$ cat config.mk
export PLATFORM = ihp-sg13g2
export DESIGN_NAME = inc_share_ctrl
export DESIGN_NICKNAME = d
export VERILOG_FILES = /design/src/rtl/inc_share_ctrl.sv
export SDC_FILE = /design/constraint.sdc
export NUM_CORES = 1
export LEC_CHECK = 0
export BUFFER_PORTS_ARGS = -buffer_cell sg13g2_buf_2
export CAP_MARGIN = 20
export CORE_AREA = 18 18 120 123
export CTS_CLUSTER_DIAMETER = 80
export DETAILED_ROUTE_END_ITERATION = 16
export DIE_AREA = 0 0 138 141
export PLACE_DENSITY = 0.75
export SKIP_LAST_GASP = 1
export SLEW_MARGIN = 15
export SYNTH_ARGS = -nofsm -noshare
export SYNTH_HDL_FRONTEND = slang
export SYNTH_SLANG_ARGS = --single-unit
$ cat constraint.sdc
create_clock -name clk -period 1.1 [get_ports clk]
set_input_delay 0.165 -clock clk [delete_from_list [all_inputs] [get_ports clk]]
set_output_delay 0.165 -clock clk [all_outputs]
set_load 0.01 [all_outputs]
$ cat src/rtl/inc_share_ctrl.sv
// Round-robin sequencer that time-shares one external ripple incrementer among
// N_REQ requesters and returns each sum/carry on a tagged valid/ready channel.
//
// state    | meaning
// ---------+-----------------------------------------------------------
// IDLE     | waiting for a request; inc_a holds the last operand
// SETTLE   | operand driven, counting down the ripple settle time
// RESP     | result captured, holding response until rsp_ready
module inc_share_ctrl #(
   parameter int N_REQ  = 4,
   parameter int WIDTH  = 16,
   parameter int SETTLE = 2
) (
   input  logic                     clk,
   input  logic                     rst_n,
   input  logic [N_REQ-1:0]         req_valid,
   input  logic [N_REQ*WIDTH-1:0]   req_data,
   output logic [N_REQ-1:0]         req_ready,
   output logic [WIDTH-1:0]         inc_a,
   input  logic [WIDTH-1:0]         inc_s,
   input  logic                     inc_cout,
   output logic                     rsp_valid,
   input  logic                     rsp_ready,
   output logic [$clog2(N_REQ)-1:0] rsp_id,
   output logic [WIDTH-1:0]         rsp_data,
   output logic                     rsp_ovf,
   output logic                     busy
);

   localparam int ID_W  = $clog2(N_REQ);
   localparam int CNT_W = (SETTLE > 1) ? $clog2(SETTLE) : 1;

   localparam logic [1:0] ST_IDLE   = 2'd0;
   localparam logic [1:0] ST_SETTLE = 2'd1;
   localparam logic [1:0] ST_RESP   = 2'd2;

   logic [1:0]       state;
   logic [ID_W-1:0]  rr_ptr;
   logic [CNT_W-1:0] cnt;
   logic             grant_found;
   logic [ID_W-1:0]  grant_idx;
   logic [ID_W-1:0]  cand;

   // base and off are both below N_REQ, so one subtraction completes the wrap
   function automatic logic [ID_W-1:0] wrap_idx(input logic [ID_W-1:0] base, input int off);
      int s;
      s = int'(base) + off;
      if (s >= N_REQ) s = s - N_REQ;
      return s[ID_W-1:0];
   endfunction

   always_comb begin
      grant_found = 1'b0;
      grant_idx   = '0;
      cand        = '0;
      for (int k = 0; k < N_REQ; k++) begin
         cand = wrap_idx(rr_ptr, k);
         if (!grant_found && req_valid[cand]) begin
            grant_found = 1'b1;
            grant_idx   = cand;
         end
      end
   end

   // Strobe is gated by rst_n so it is quiet while reset is held
   always_comb begin
      req_ready = '0;
      if (rst_n && state == ST_IDLE && grant_found)
         req_ready[grant_idx] = 1'b1;
   end

   assign busy = (state != ST_IDLE);

   always_ff @(posedge clk or negedge rst_n) begin
      if (!rst_n) begin
         state     <= ST_IDLE;
         rr_ptr    <= '0;
         cnt       <= '0;
         inc_a     <= '0;
         rsp_valid <= 1'b0;
         rsp_id    <= '0;
         rsp_data  <= '0;
         rsp_ovf   <= 1'b0;
      end else begin
         case (state)
            ST_IDLE: begin
               if (grant_found) begin
                  inc_a  <= req_data[int'(grant_idx)*WIDTH +: WIDTH];
                  rsp_id <= grant_idx;
                  cnt    <= CNT_W'(SETTLE - 1);
                  rr_ptr <= wrap_idx(grant_idx, 1);
                  state  <= ST_SETTLE;
               end
            end
            ST_SETTLE: begin
               if (cnt != '0) begin
                  cnt <= cnt - CNT_W'(1);
               end else begin
                  rsp_data  <= inc_s;
                  rsp_ovf   <= inc_cout;
                  rsp_valid <= 1'b1;
                  state     <= ST_RESP;
               end
            end
            ST_RESP: begin
               if (rsp_ready) begin
                  rsp_valid <= 1'b0;
                  state     <= ST_IDLE;
               end
            end
            default: state <= ST_IDLE;
         endcase
      end
   end

endmodule
# Word level (Yosys, flattened, before mapping)
# Index checks and enable logic that the tools add are counted.
dict set report op_classes {
  order_cmp 11
  n_shift 1
  addsub 10
  bitwise 1
  n_reduce_logical 18
  mux 34
  eq_ne 5
}
# op n
set ops {}
lappend ops {{variable part select 64 x 7 -> 16 bit} 1}
lappend ops {{2-to-1 mux 2 bit} 12}
lappend ops {{less-than comparator 2 x 3 -> 1 bit (second input constant)} 5}
lappend ops {{2-to-1 mux 1 bit} 13}
lappend ops {{greater-or-equal comparator 3 bit (second input constant)} 4}
lappend ops {{subtractor 2 x 1 -> 2 bit (second input constant)} 5}
lappend ops {{binary-select mux 1 bit (select 2 bit)} 4}
lappend ops {{adder 2 x 1 -> 3 bit (second input constant)} 2}
lappend ops {{adder 2 x 2 -> 3 bit (second input constant)} 2}
lappend ops {{logical AND 1 bit} 6}
lappend ops {{!= test 2 bit (second input constant)} 3}
lappend ops {{case mux 2 bit (3 select lines)} 1}
lappend ops {{AND reduction 2 bit} 3}
lappend ops {{AND reduction 3 bit} 2}
lappend ops {{nonzero test 2 bit} 3}
lappend ops {{2-to-1 mux 4 bit} 1}
lappend ops {{case mux 1 bit (2 select lines)} 2}
lappend ops {{greater-or-equal comparator 2 x 3 -> 1 bit (second input constant)} 1}
lappend ops {{logical NOT 1 bit} 3}
lappend ops {{demux 1 bit (select 2 bit)} 1}
lappend ops {{equality test 2 x 1 -> 1 bit (second input constant)} 1}
lappend ops {{equality test 2 bit (second input constant)} 1}
lappend ops {{greater-or-equal comparator 2 x 1 -> 1 bit (second input constant)} 1}
lappend ops {{logical NOT 2 bit} 1}
lappend ops {{other kinds (2)} 2}
dict set report totals {
  reg_bits 41
  input_bits 88
  word_cells 88
  output_inout_bits 41
}

# Longest topological paths before layout
# Gate-level depths: netlist (run 1).
dict set report logic_depth {
  depth_word 19
  depth_mapped 7
  mapped_depth_nobuf 5
}

# Worst setup path before layout (run 1)
# Ideal clock, no wire load.
dict set report synth_timing {
  path_kind {reg2reg}
  startpoint {reg rr_ptr[1]}
  endpoint {reg inc_a[0]}
  setup_ns 0.118
  required_ns 0.982
  path_buffers 2
  arrival_time_ns 0.995
  period_less_slack_ns 1.113
  stages_incl_launch_ff 8
  path_slack_ns -0.013
  path_cell_list {dfrbpq_1 -> inv_1 -> or4_1 -> buf_2 -> and2_1 -> buf_4 -> mux4_1 -> mux2_1}
}
dict set report synth_via {
  elab_chain_cells 15
  elab_cells_between_ends 39
  classes_between {add/sub: 7; order compare: 4; shift: 1; mux: 20; reduce/logical: 7}
}
# item line_no
set synth_rtl {}
lappend synth_rtl {{from (decl)} 38} ;# logic [ID_W-1:0] rr_ptr;
lappend synth_rtl {{from (signal assigned)} 91} ;# rr_ptr <= wrap_idx(grant_idx, 1);
lappend synth_rtl {{parallel branches: the longest is 15 deep, another holds adder 2 x 1 -> 3 bit} --}
lappend synth_rtl {{to (signal assigned)} 88} ;# inc_a <= req_data[int'(grant_idx)*WIDTH +: WIDTH];
lappend synth_rtl {{to (decl)} 19} ;# output logic [WIDTH-1:0] inc_a,
# Several ways; the timed one is not identified. The select of a mux whose other input is x is not followed.
# A chain may end at the register's enable or synchronous reset.

# Worst setup path in the final report (run 1)
dict set report layout_timing {
  startpoint {reg rr_ptr[1]}
  endpoint {out req_ready[3]}
}
dict set report layout_via {
  elab_chain_cells 19
  elab_cells_between_ends 44
  classes_between {add/sub: 7; order compare: 6; mux: 23; reduce/logical: 8}
}
# item line_no
set layout_rtl {}
lappend layout_rtl {{parallel branches: the longest is 18 deep, another holds adder 2 x 1 -> 3 bit} --}
lappend layout_rtl {{2-to-1 mux 4 bit (*)} 68} ;# if (rst_n && state == ST_IDLE && grant_found)
lappend layout_rtl {{to (decl)} 18} ;# output logic [N_REQ-1:0] req_ready,
# Every way passes the cells marked *. The select of a mux whose other input is x is not followed.

==> results.json, run 1 <==
{
  "outcome": "finished with violations",
  "violations": "setup timing",
  "grt_pass1_wl_um": 16980,
  "taps": 0,
  "max_slew_margin": 0.9071,
  "syn_area_sq_um": 4300,
  "pwr-share-seq": 0.446,
  "via_count": 2518,
  "finalClockSkew_ns": 0.005972,
  "drt_iter0_markers": 138,
  "worstSetupStartpointType": "register",
  "synth-seq-cells": 41,
  "worst_pin_slew_ns": 0.2330,
  "nNetsFinal": 562,
  "overflow": 0,
  "p_int_mw": 5.280,
  "p_sw_mw": 2.097,
  "fp.coreArea_sq_um": 10390,
  "die_x_um": 138,
  "crit_family": "simple AND/OR/NAND/NOR gates",
  "drv_fanout": 0,
  "wirelength_um": 11350,
  "hold_viol_final": 0,
  "yosysUniqueCellTypes": 25,
  "switching_share": 0.2842,
  "setup_tns_ns": -2.114,
  "grtUsageTotal": 0.07871,
  "io_buffers": 128,
  "vdd_ir_drop_max_mv": 11.47,
  "drtAntennaViolNets": 0,
  "die_area_sq_um": 19460,
  "cts.sinks": 41,
  "placedCellCount": 436,
  "clkTransAtPathRegs_ns": 0.04,
  "antenna_found_initial": 0,
  "area_delta_synth_final_pct": 50.76,
  "max_cap_violations": 0,
  "cts_root_buffer": "buf_4",
  "dpl.hpwl_um": 9228,
  "layout_setup_ws_ns": -0.2094,
  "finalCriticalPeriod_ns": 1.309,
  "syn_area_per_cell_sq_um": 16.05,
  "p_leak_nw": 291.5,
  "rsz0062_at_grt": "yes",
  "antenna_cells": 0,
  "cp_data_required_time_ns": 0.94,
  "io_pins": 129,
  "drv_slew": 0,
  "syn_inst": 268,
  "grt_max_degree": 9,
  "comb_power_share": 0.465,
  "layout.cells.non_filler": 479,
  "worst-path-buf-inv": 3,
  "route.detailed.drc": 0,
  "critPathArrivalTime_ns": 1.14,
  "gp_congestion": 0.6049,
  "setup_viol": 23,
  "cts_made_buffers": 9,
  "hp-class": "in -> reg",
  "min_period_over_period": 1.190,
  "vias_per_cell": 5.257,
  "cts_tree": "built",
  "syn_nets": 356,
  "fp.dieH_um": 141,
  "crit_path_end_kind": "output pin",
  "maxClockFrequency_mhz": 763.7,
  "cp_slowest_cell": "or4_1",
  "drtPass1Iterations": 5,
  "path_class": "reg -> out",
  "crit_chain": "inv_2, or4_1, and2_1, buf_8, nor4_2, buf_2",
  "clockBufferDepth": 2,
  "synth_warnings": 1,
  "ys_seq_area_frac": 0.4671,
  "worstSkewPairLatency_ns": 0.23,
  "slowest_delay_ns": 0.22,
  "htreeDepth": 3,
  "drive_above_1_share": 0.3904,
  "row_count": 27,
  "start_util": 0.4140,
  "crit_fanout": 6,
  "first_global_vias": 2665,
  "pwr-share-clk": 0.089,
  "filler_cell_count": 550,
  "powerDensity_nw_per_um2": 1138,
  "wl_per_cell_um": 23.70
}
## layout by cell type (no fill, tap or decap), drive strengths merged
| master | Yosys | final |
|---|---|---|
| buf | 20 | 224 |
| dfrbpq | 41 | 41 |
| inv | 33 | 40 |
| o21ai | 30 | 30 |
| a21oi | 30 | 30 |
| and3 | 26 | 26 |
| mux2 | 20 | 20 |
| nand2 | 16 | 16 |
| nand3 | 13 | 13 |
| nor2 | 7 | 7 |
| nor2b | 6 | 6 |
| a21o | 4 | 4 |
| nand2b | 3 | 3 |
| and2 | 3 | 3 |
| nor3 | 3 | 3 |
| mux4 | 3 | 3 |
| or2 | 2 | 2 |
| a221oi | 2 | 2 |
| or4 | 2 | 2 |
| nor4 | 2 | 2 |
| xor2 | 1 | 1 |
| a22oi | 1 | 1 |
## stage by stage
stage | hold WS [ns] | power [mW] | utilization | setup WS, ns | instance area, sq um
2_1_floorplan | 0.2620 | 4.928 | - | 0.002007 | 4302
3_3_place_gp | 0.2931 | 6.273 | 0.5694 | -0.1102 | 5913
3_5_place_dp | 0.2982 | 6.355 | 0.5694 | -0.1282 | 5913
4_1_cts | 0.1178 | 7.290 | 0.6153 | -0.1496 | 6390
5_1_grt | 0.1013 | 7.806 | 0.6242 | -0.2717 | 6483
6_report | 0.1277 | 7.377 | 0.6242 | -0.2094 | 6483
## registers in the layout, summed over array words and instances, names as in the netlist
register,flops
cnt,1
inc_a,16
state,2
rsp_ovf,1
rsp_valid,1
rr_ptr,2
rsp_id,2
rsp_data,16
## worst register-to-register path, delay by kind of cell (launching register included)
family | cells | stage delay [ns]
buffers and inverters | 13 | 0.82
AOI/OAI and AO/OA | 1 | 0.06
DFF | 1 | 0.22
## per-layer routing
metal | global-route usage | wire length [um]
Metal2 | 0.1835 | 5632
Metal3 | 0.1371 | 5511
Metal4 | 0 | 208
Metal5 | 0 | 0
## cells in the mapped netlist, drive strengths merged
cell / instances / area share
and2: 3 / 0.0063
a22oi: 1 / 0.0025
xor2: 1 / 0.0034
nand2b: 3 / 0.0063
buf: 20 / 0.037
inv: 33 / 0.042
nand3: 13 / 0.027
a221oi: 2 / 0.0068
and3: 26 / 0.077
or2: 2 / 0.0042
nor4: 2 / 0.0051
o21ai: 30 / 0.063
mux2: 20 / 0.084
or4: 2 / 0.0068
nand2: 16 / 0.027
a21oi: 30 / 0.063
nor3: 3 / 0.0080
nor2b: 6 / 0.013
nor2: 7 / 0.012
a21o: 4 / 0.012
mux4: 3 / 0.027
dfrbpq: 41 / 0.47
## worst paths after layout
| path | from | end | slack (ns) | depth (start not counted) |
|---|---|---|---|---|
| max | rr_ptr[1]$_DFFE_PN0P_ | req_ready[3] | -0.21 | 6 |
| min | inc_s[8] | rsp_data[8]$_DFFE_PN0P_ | 0.13 | 2 |
| max reg2reg | rr_ptr[0]$_DFFE_PN0P_ | rr_ptr[0]$_DFFE_PN0P_ | -0.12 | 14 |
| min reg2reg | inc_a[3]$_DFFE_PN0P_ | inc_a[3]$_DFFE_PN0P_ | 0.30 | 2 |
| max in group asynchronous | rst_n | inc_a[2]$_DFFE_PN0P_ | 0.42 | 3 |
| min in group asynchronous | rst_n | inc_a[8]$_DFFE_PN0P_ | 0.16 | 1 |
## power by group through the flow
stage                     clock (mW)  sequential, mW  combinational [mW]
after floorplan                    0            3.40                1.53
after global routing           0.735            3.35                3.72
final                          0.654            3.29                3.43
after CTS                      0.675            3.30                3.32
after detailed placement           0            3.31                3.04
after global placement             0            3.29                2.99
## cell families (layout without fill, tap and decap cells)
family | after synthesis | in the layout | share of synthesized area
flops | 41 | 41 | 0.4671
mux | 23 | 23 | 0.1110
compound gates | 67 | 67 | 0.1477
xor+xnor | 1 | 1 | 0.003376
buf+inv | 53 | 264 | 0.07848
simple gates | 83 | 83 | 0.1924
## timing repair
action,CTS,global route
setup endpoints to repair,22,35
gates resized for setup,24,13
setup buffers,31,7
pin swaps,8,16
hold buffers,0,0
## layout make-up
cell class	count	area, sq um	area share
inverters	33	183.3	0.02827
flip-flops and latches	41	2012	0.3104
repair buffers	215	2103	0.3244
clock inverters	7	38.10	0.005877
clock buffers	9	130.6	0.02015
multi-input cells	174	2016	0.3109
No activity file was read; power rests on OpenSTA's default activity.
==> run 2: changes to the inputs <==
==> constraint.sdc (replaced) <==
create_clock -name clk -period 1.1 [get_ports clk]
set_input_delay 0.275 -clock clk [delete_from_list [all_inputs] [get_ports clk]]
set_output_delay 0.275 -clock clk [all_outputs]
set_load 0.01 [all_outputs]
==> results.json, run 2 (same netlist as run 1, synthesis figures left out) <==
{
  "drv_slew": 0,
  "grt_max_degree": 9,
  "max_cap_violations": 0,
  "start_util": 0.4140,
  "layout_common_cells": "buf_2 (145), buf_1 (51), dfrbpq_1 (39)",
  "final_common_cell": "buf_2",
  "max_slew_margin": 0.9053,
  "wl_per_cell_um": 24.57,
  "layout_setup_ws_ns": -0.2514,
  "drt_iter0_markers": 163,
  "nNetsFinal": 566,
  "violations": "setup timing",
  "antenna_found_initial": 0,
  "drive_above_1_share": 0.4079,
  "dpl.hpwl_um": 9654,
  "p_leak_nw": 292.0,
  "io_buffers": 128,
  "hp-class": "in -> reg",
  "powerDensity_nw_per_um2": 1142,
  "vdd_ir_drop_max_mv": 15.62,
  "filler_cell_count": 531,
  "whs_ns": 0.2391,
  "drv_fanout": 0,
  "antenna_cells": 0,
  "setup_viol": 21,
  "pwr-share-clk": 0.087,
  "route.detailed.drc": 0,
  "io_pins": 129,
  "worstSetupStartpointType": "register",
  "row_count": 27,
  "critPathArrivalTime_ns": 1.08,
  "reg_top3": "inc_a: 16 flops, rsp_data: 16 flops",
  "crit_path_end_kind": "output pin",
  "drtPass1Iterations": 4,
  "crit_fanout": 6,
  "switching_share": 0.2834,
  "gp_congestion": 0.5930,
  "cp-startpoint": "rr_ptr[1]$_DFFE_PN0P_",
  "hold_viol_final": 0,
  "rrSetupSlack_ns": -0.23,
  "worst_pin_slew_ns": 0.2374,
  "cts.sinks": 41,
  "via_count": 2624,
  "finalClockSkew_ns": 0.005505,
  "p_int_mw": 5.390,
  "cp_data_required_time_ns": 0.82,
  "outcome": "finished with violations",
  "htreeDepth": 3,
  "die_x_um": 138,
  "pwr-share-seq": 0.437,
  "holdPathStages": 2,
  "area_delta_synth_final_pct": 53.21,
  "overflow": 0,
  "taps": 0,
  "dpl-instance-area_sq_um": 6089,
  "cts_hold_buf": 0,
  "cts_tree": "built",
  "grtUsageTotal": 0.08188,
  "vias_per_cell": 5.433,
  "final_area_sq_um": 6588,
  "first_global_vias": 2776,
  "clkTransAtPathRegs_ns": 0.05,
  "cts_made_buffers": 9,
  "power_mw": 7.522,
  "finalCriticalPeriod_ns": 1.351,
  "reg2reg_depth": 9,
  "clockBufferDepth": 2,
  "path_class": "reg -> out",
  "cts_root_buffer": "buf_4",
  "fp.coreArea_sq_um": 10390,
  "fp.dieH_um": 141,
  "maxClockFrequency_mhz": 740.0,
  "drtAntennaViolNets": 0,
  "rsz0062_at_grt": "yes",
  "comb_power_share": 0.475,
  "setup_tns_ns": -3.249,
  "min_period_over_period": 1.229,
  "worstSkewPairLatency_ns": 0.23,
  "die_area_sq_um": 19460,
  "wirelength_um": 11870,
  "hp-start": "inc_s[9]",
  "p_sw_mw": 2.132,
  "r2r-start": "rr_ptr[1]$_DFFE_PN0P_",
  "grt_pass1_wl_um": 17720
}
==> run 2: cell count changes in the layout (fill, tap and decap cells not counted) <==
cell | before | now
and2_1 | 3 | 2
a21oi_2 | 2 | 4
buf_2 | 140 | 145
nor2b_1 | 5 | 4
nor2_1 | 2 | 3
a21oi_1 | 28 | 26
and2_2 | 0 | 1
buf_1 | 54 | 51
buf_8 | 15 | 16
nor2b_2 | 1 | 2
nor2_2 | 5 | 4
buf_16 | 0 | 1
==> run 2: power by group through the flow <==
| stage | logic (mW) | clock network, mW | registers (mW) |
|---|---|---|---|
| floorplan | 1.59 | 0 | 3.40 |
| CTS | 3.33 | 0.680 | 3.29 |
| finish | 3.58 | 0.657 | 3.29 |
| detailed placement | 3.16 | 0 | 3.31 |
| global placement | 3.09 | 0 | 3.30 |
| global route | 3.89 | 0.738 | 3.35 |
==> run 2: critical path: stages, from the launching register on <==
cell and delay (ns):
dfrbpq_2 0.23, inv_2 0.04, or4_1 0.22, and2_2 0.12
nor4_2 0.11, buf_2 0.12
==> run 2: metrics by stage <==
step / instances / worst slack (ns) / utilization
final: 483 / -0.2514 / 0.6343
after global routing: 483 / -0.3372 / 0.6343
after CTS: 481 / -0.2366 / 0.6184
after detailed placement: 449 / -0.3508 / 0.5863
after global placement: 448 / -0.2084 / 0.5856
after floorplan: 268 / -0.1153 / -
==> run 2: final timing paths <==
path / to
min in group asynchronous: rr_ptr[1]$_DFFE_PN0P_
max in group asynchronous: inc_a[14]$_DFFE_PN0P_
worst min-delay path: rsp_data[9]$_DFFE_PN0P_
worst max-delay path: req_ready[3]
worst max register to register: inc_a[0]$_DFFE_PN0P_
worst min register to register: rsp_valid$_DFFE_PN0P_
==> run 2: layout make-up <==
type / instances / area [sq um] / area share
sequential: 41 / 2012 / 0.3054
timing repair buffer: 219 / 2195 / 0.3332
clock buffer: 9 / 130.6 / 0.01983
inverter: 33 / 183.3 / 0.02782
multi-input combinational: 174 / 2029 / 0.3079
clock inverter: 7 / 38.10 / 0.005784
==> run 2: repair_timing <==
item                                    4_1_cts  5_1_grt
pin swaps                                    17       11
resized for setup                            13       23
setup buffers                                18       10
endpoints found under the setup margin       22       30
==> run 2: layer usage <==
metal	vias up	wire length, um	track usage
Metal5	-	0	0
Metal4	0	238	0.002695
Metal3	52	5613	0.1359
Metal2	1192	6014	0.1975
Metal1	1380	-	-
==> run 3: changes to the inputs <==
- BUFFER_PORTS_ARGS: -buffer_cell sg13g2_buf_2 -> unset
- CORE_AREA: 18 18 120 123 -> 18 18 107 110
- DIE_AREA: 0 0 138 141 -> 0 0 125 128
- DONT_BUFFER_PORTS: unset -> 1
- PLACE_DENSITY: 0.75 -> 0.76
- REMOVE_ABC_BUFFERS: unset -> 1
==> results.json, run 3 (same netlist as run 1, synthesis figures left out) <==
{
  "layout_setup_ws_ns": -0.2152,
  "cp_slowest_cell": "dfrbpq_2",
  "route.detailed.drc": 0,
  "grt_pass1_wl_um": 14400,
  "first_global_vias": 2077,
  "drt_iter0_markers": 91,
  "powerDensity_nw_per_um2": 1300,
  "die_x_um": 125,
  "overflow": 0,
  "seq_area_sq_um": 2012,
  "crit_fanout": 4,
  "max_slew_margin": 0.9190,
  "rsz0062_at_grt": "yes",
  "clockBufferDepth": 2,
  "antenna_cells": 0,
  "path_class": "reg -> out",
  "gp_congestion": 0.5720,
  "io_pins": 129,
  "via_count": 2111,
  "dpl.hpwl_um": 7934,
  "drtPass1Iterations": 4,
  "nNetsFinal": 424,
  "vdd_ir_drop_max_mv": 22.96,
  "area_delta_synth_final_pct": 24.05,
  "violations": "setup timing",
  "finalCriticalPeriod_ns": 1.315,
  "r2r-start": "rr_ptr[1]$_DFFE_PN0P_",
  "wl_per_cell_um": 29.50,
  "whs_ns": 0.1530,
  "power_mw": 6.932,
  "max_cap_violations": 0,
  "rrSetupSlack_ns": -0.09,
  "clkTransAtPathRegs_ns": 0.04,
  "worst-path-buf-inv": 3,
  "cts_tree": "built",
  "drv_slew": 0,
  "io_buffers": 0,
  "crit_path_end_kind": "output pin",
  "start_util": 0.5367,
  "fp.coreArea_sq_um": 8012,
  "hold_viol_final": 0,
  "taps": 0,
  "hp-class": "in -> async",
  "drtAntennaViolNets": 0,
  "cp_common_cell": "buf_2",
  "crit_family": "buffers and inverters",
  "cp_data_required_time_ns": 0.82,
  "layout_common_cells": "inv_1 (40), dfrbpq_1 (39), buf_1 (39)",
  "setup_viol": 22,
  "r2r-end": "inc_a[14]$_DFFE_PN0P_",
  "maxClockFrequency_mhz": 760.3,
  "min_period_over_period": 1.196,
  "reg_top3": "inc_a: 16 flops, rsp_data: 16 flops",
  "crit_chain": "buf_8, nand2_2, a221oi_1, buf_2, nor4_2, buf_2",
  "slowest_delay_ns": 0.22,
  "grt_max_degree": 43,
  "drive_above_1_share": 0.2053,
  "fp.dieH_um": 128,
  "reg2reg_depth": 7,
  "cts.sinks": 41,
  "finalClockSkew_ns": 0.006521,
  "outcome": "finished with violations",
  "final_common_cell": "inv_1",
  "cts_made_buffers": 9,
  "multiInputGateArea_sq_um": 2056,
  "antenna_found_initial": 0,
  "cts_root_buffer": "buf_4",
  "worst_pin_slew_ns": 0.2030,
  "grtUsageTotal": 0.08261,
  "die_area_sq_um": 16000,
  "critPathArrivalTime_ns": 1.04,
  "p_leak_nw": 206.6,
  "wirelength_um": 10060,
  "worstSetupStartpointType": "register",
  "htreeDepth": 3,
  "filler_cell_count": 384,
  "worstSkewPairLatency_ns": 0.22,
  "drv_fanout": 0,
  "vias_per_cell": 6.191,
  "row_count": 24
}
[run 3: changes by cell type in the layout (fill, tap and decap cells not counted), moves of 2 or more]
cell	change
buf_2	-129
inv_2	-2
buf_4	+2
a21oi_2	+4
inv_1	+2
buf_1	-12
buf_8	-4
a21oi_1	-4
[run 3: routing by layer]
metal,up-vias,global-route usage,wire (um),share of wire
Metal4,0,0,237,0.024
Metal5,-,0,0,0
Metal1,1098,-,-,-
Metal2,957,0.1954,4900,0.49
Metal3,56,0.1420,4923,0.49
[run 3: what timing repair did]
| action | CTS | global route |
|---|---|---|
| setup buffers | 8 | 6 |
| pin swaps | 13 | 25 |
| endpoints found under the setup margin | 22 | 29 |
| gates resized for setup | 18 | 38 |
| hold buffers | 0 | 0 |
[run 3: worst max-delay path by stage]
stage               cells after the start  slack (ns)                  start                     to
global route                            6       -0.30  rr_ptr[1]$_DFFE_PN0P_           req_ready[1]
CTS                                     6       -0.23  rr_ptr[1]$_DFFE_PN0P_           req_ready[1]
global placement                        7       -0.14           req_valid[0]   inc_a[1]$_DFFE_PN0P_
detailed placement                      9       -0.24           req_valid[0]  inc_a[10]$_DFFE_PN0P_
finish                                  6       -0.22  rr_ptr[1]$_DFFE_PN0P_           req_ready[3]
floorplan                               5       -0.63           req_valid[0]           req_ready[2]
[run 3: per-stage QoR]
stage | cells | worst slack (ns) | instance area (sq um) | setup TNS (ns) | utilization
5_1_grt | 341 | -0.3025 | 5334 | -3.383 | 0.6658
3_5_place_dp | 315 | -0.2387 | 4746 | -3.107 | 0.5924
4_1_cts | 336 | -0.2281 | 5030 | -1.268 | 0.6277
2_1_floorplan | 248 | -0.6330 | 4142 | -11.57 | -
6_report | 341 | -0.2152 | 5334 | -1.736 | 0.6658
3_3_place_gp | 314 | -0.1371 | 4739 | -2.366 | 0.5915
[run 3: worst reg2reg max path: stages, from the launching register on]
cell and delay [ns]:
dfrbpq_2 0.22, inv_1 0.05, or4_1 0.21, and2_2 0.12, buf_2 0.09, buf_4 0.08, mux4_1 0.20, mux2_1 0.10
[run 3: report_power, final]
group	switching (mW)	internal (mW)	total, mW
registers	0.460	3.05	3.51
clock network	0.342	0.320	0.662
logic	1.17	1.59	2.76
total	1.97	4.96	6.93
[run 3: final cells by class]
class / count / share of cell area
clock inverters: 7 / 0.007143
inverters: 33 / 0.03367
flip-flops and latches: 41 / 0.3772
clock buffers: 9 / 0.02449
multi-input cells: 174 / 0.3854
repair buffers: 77 / 0.1721
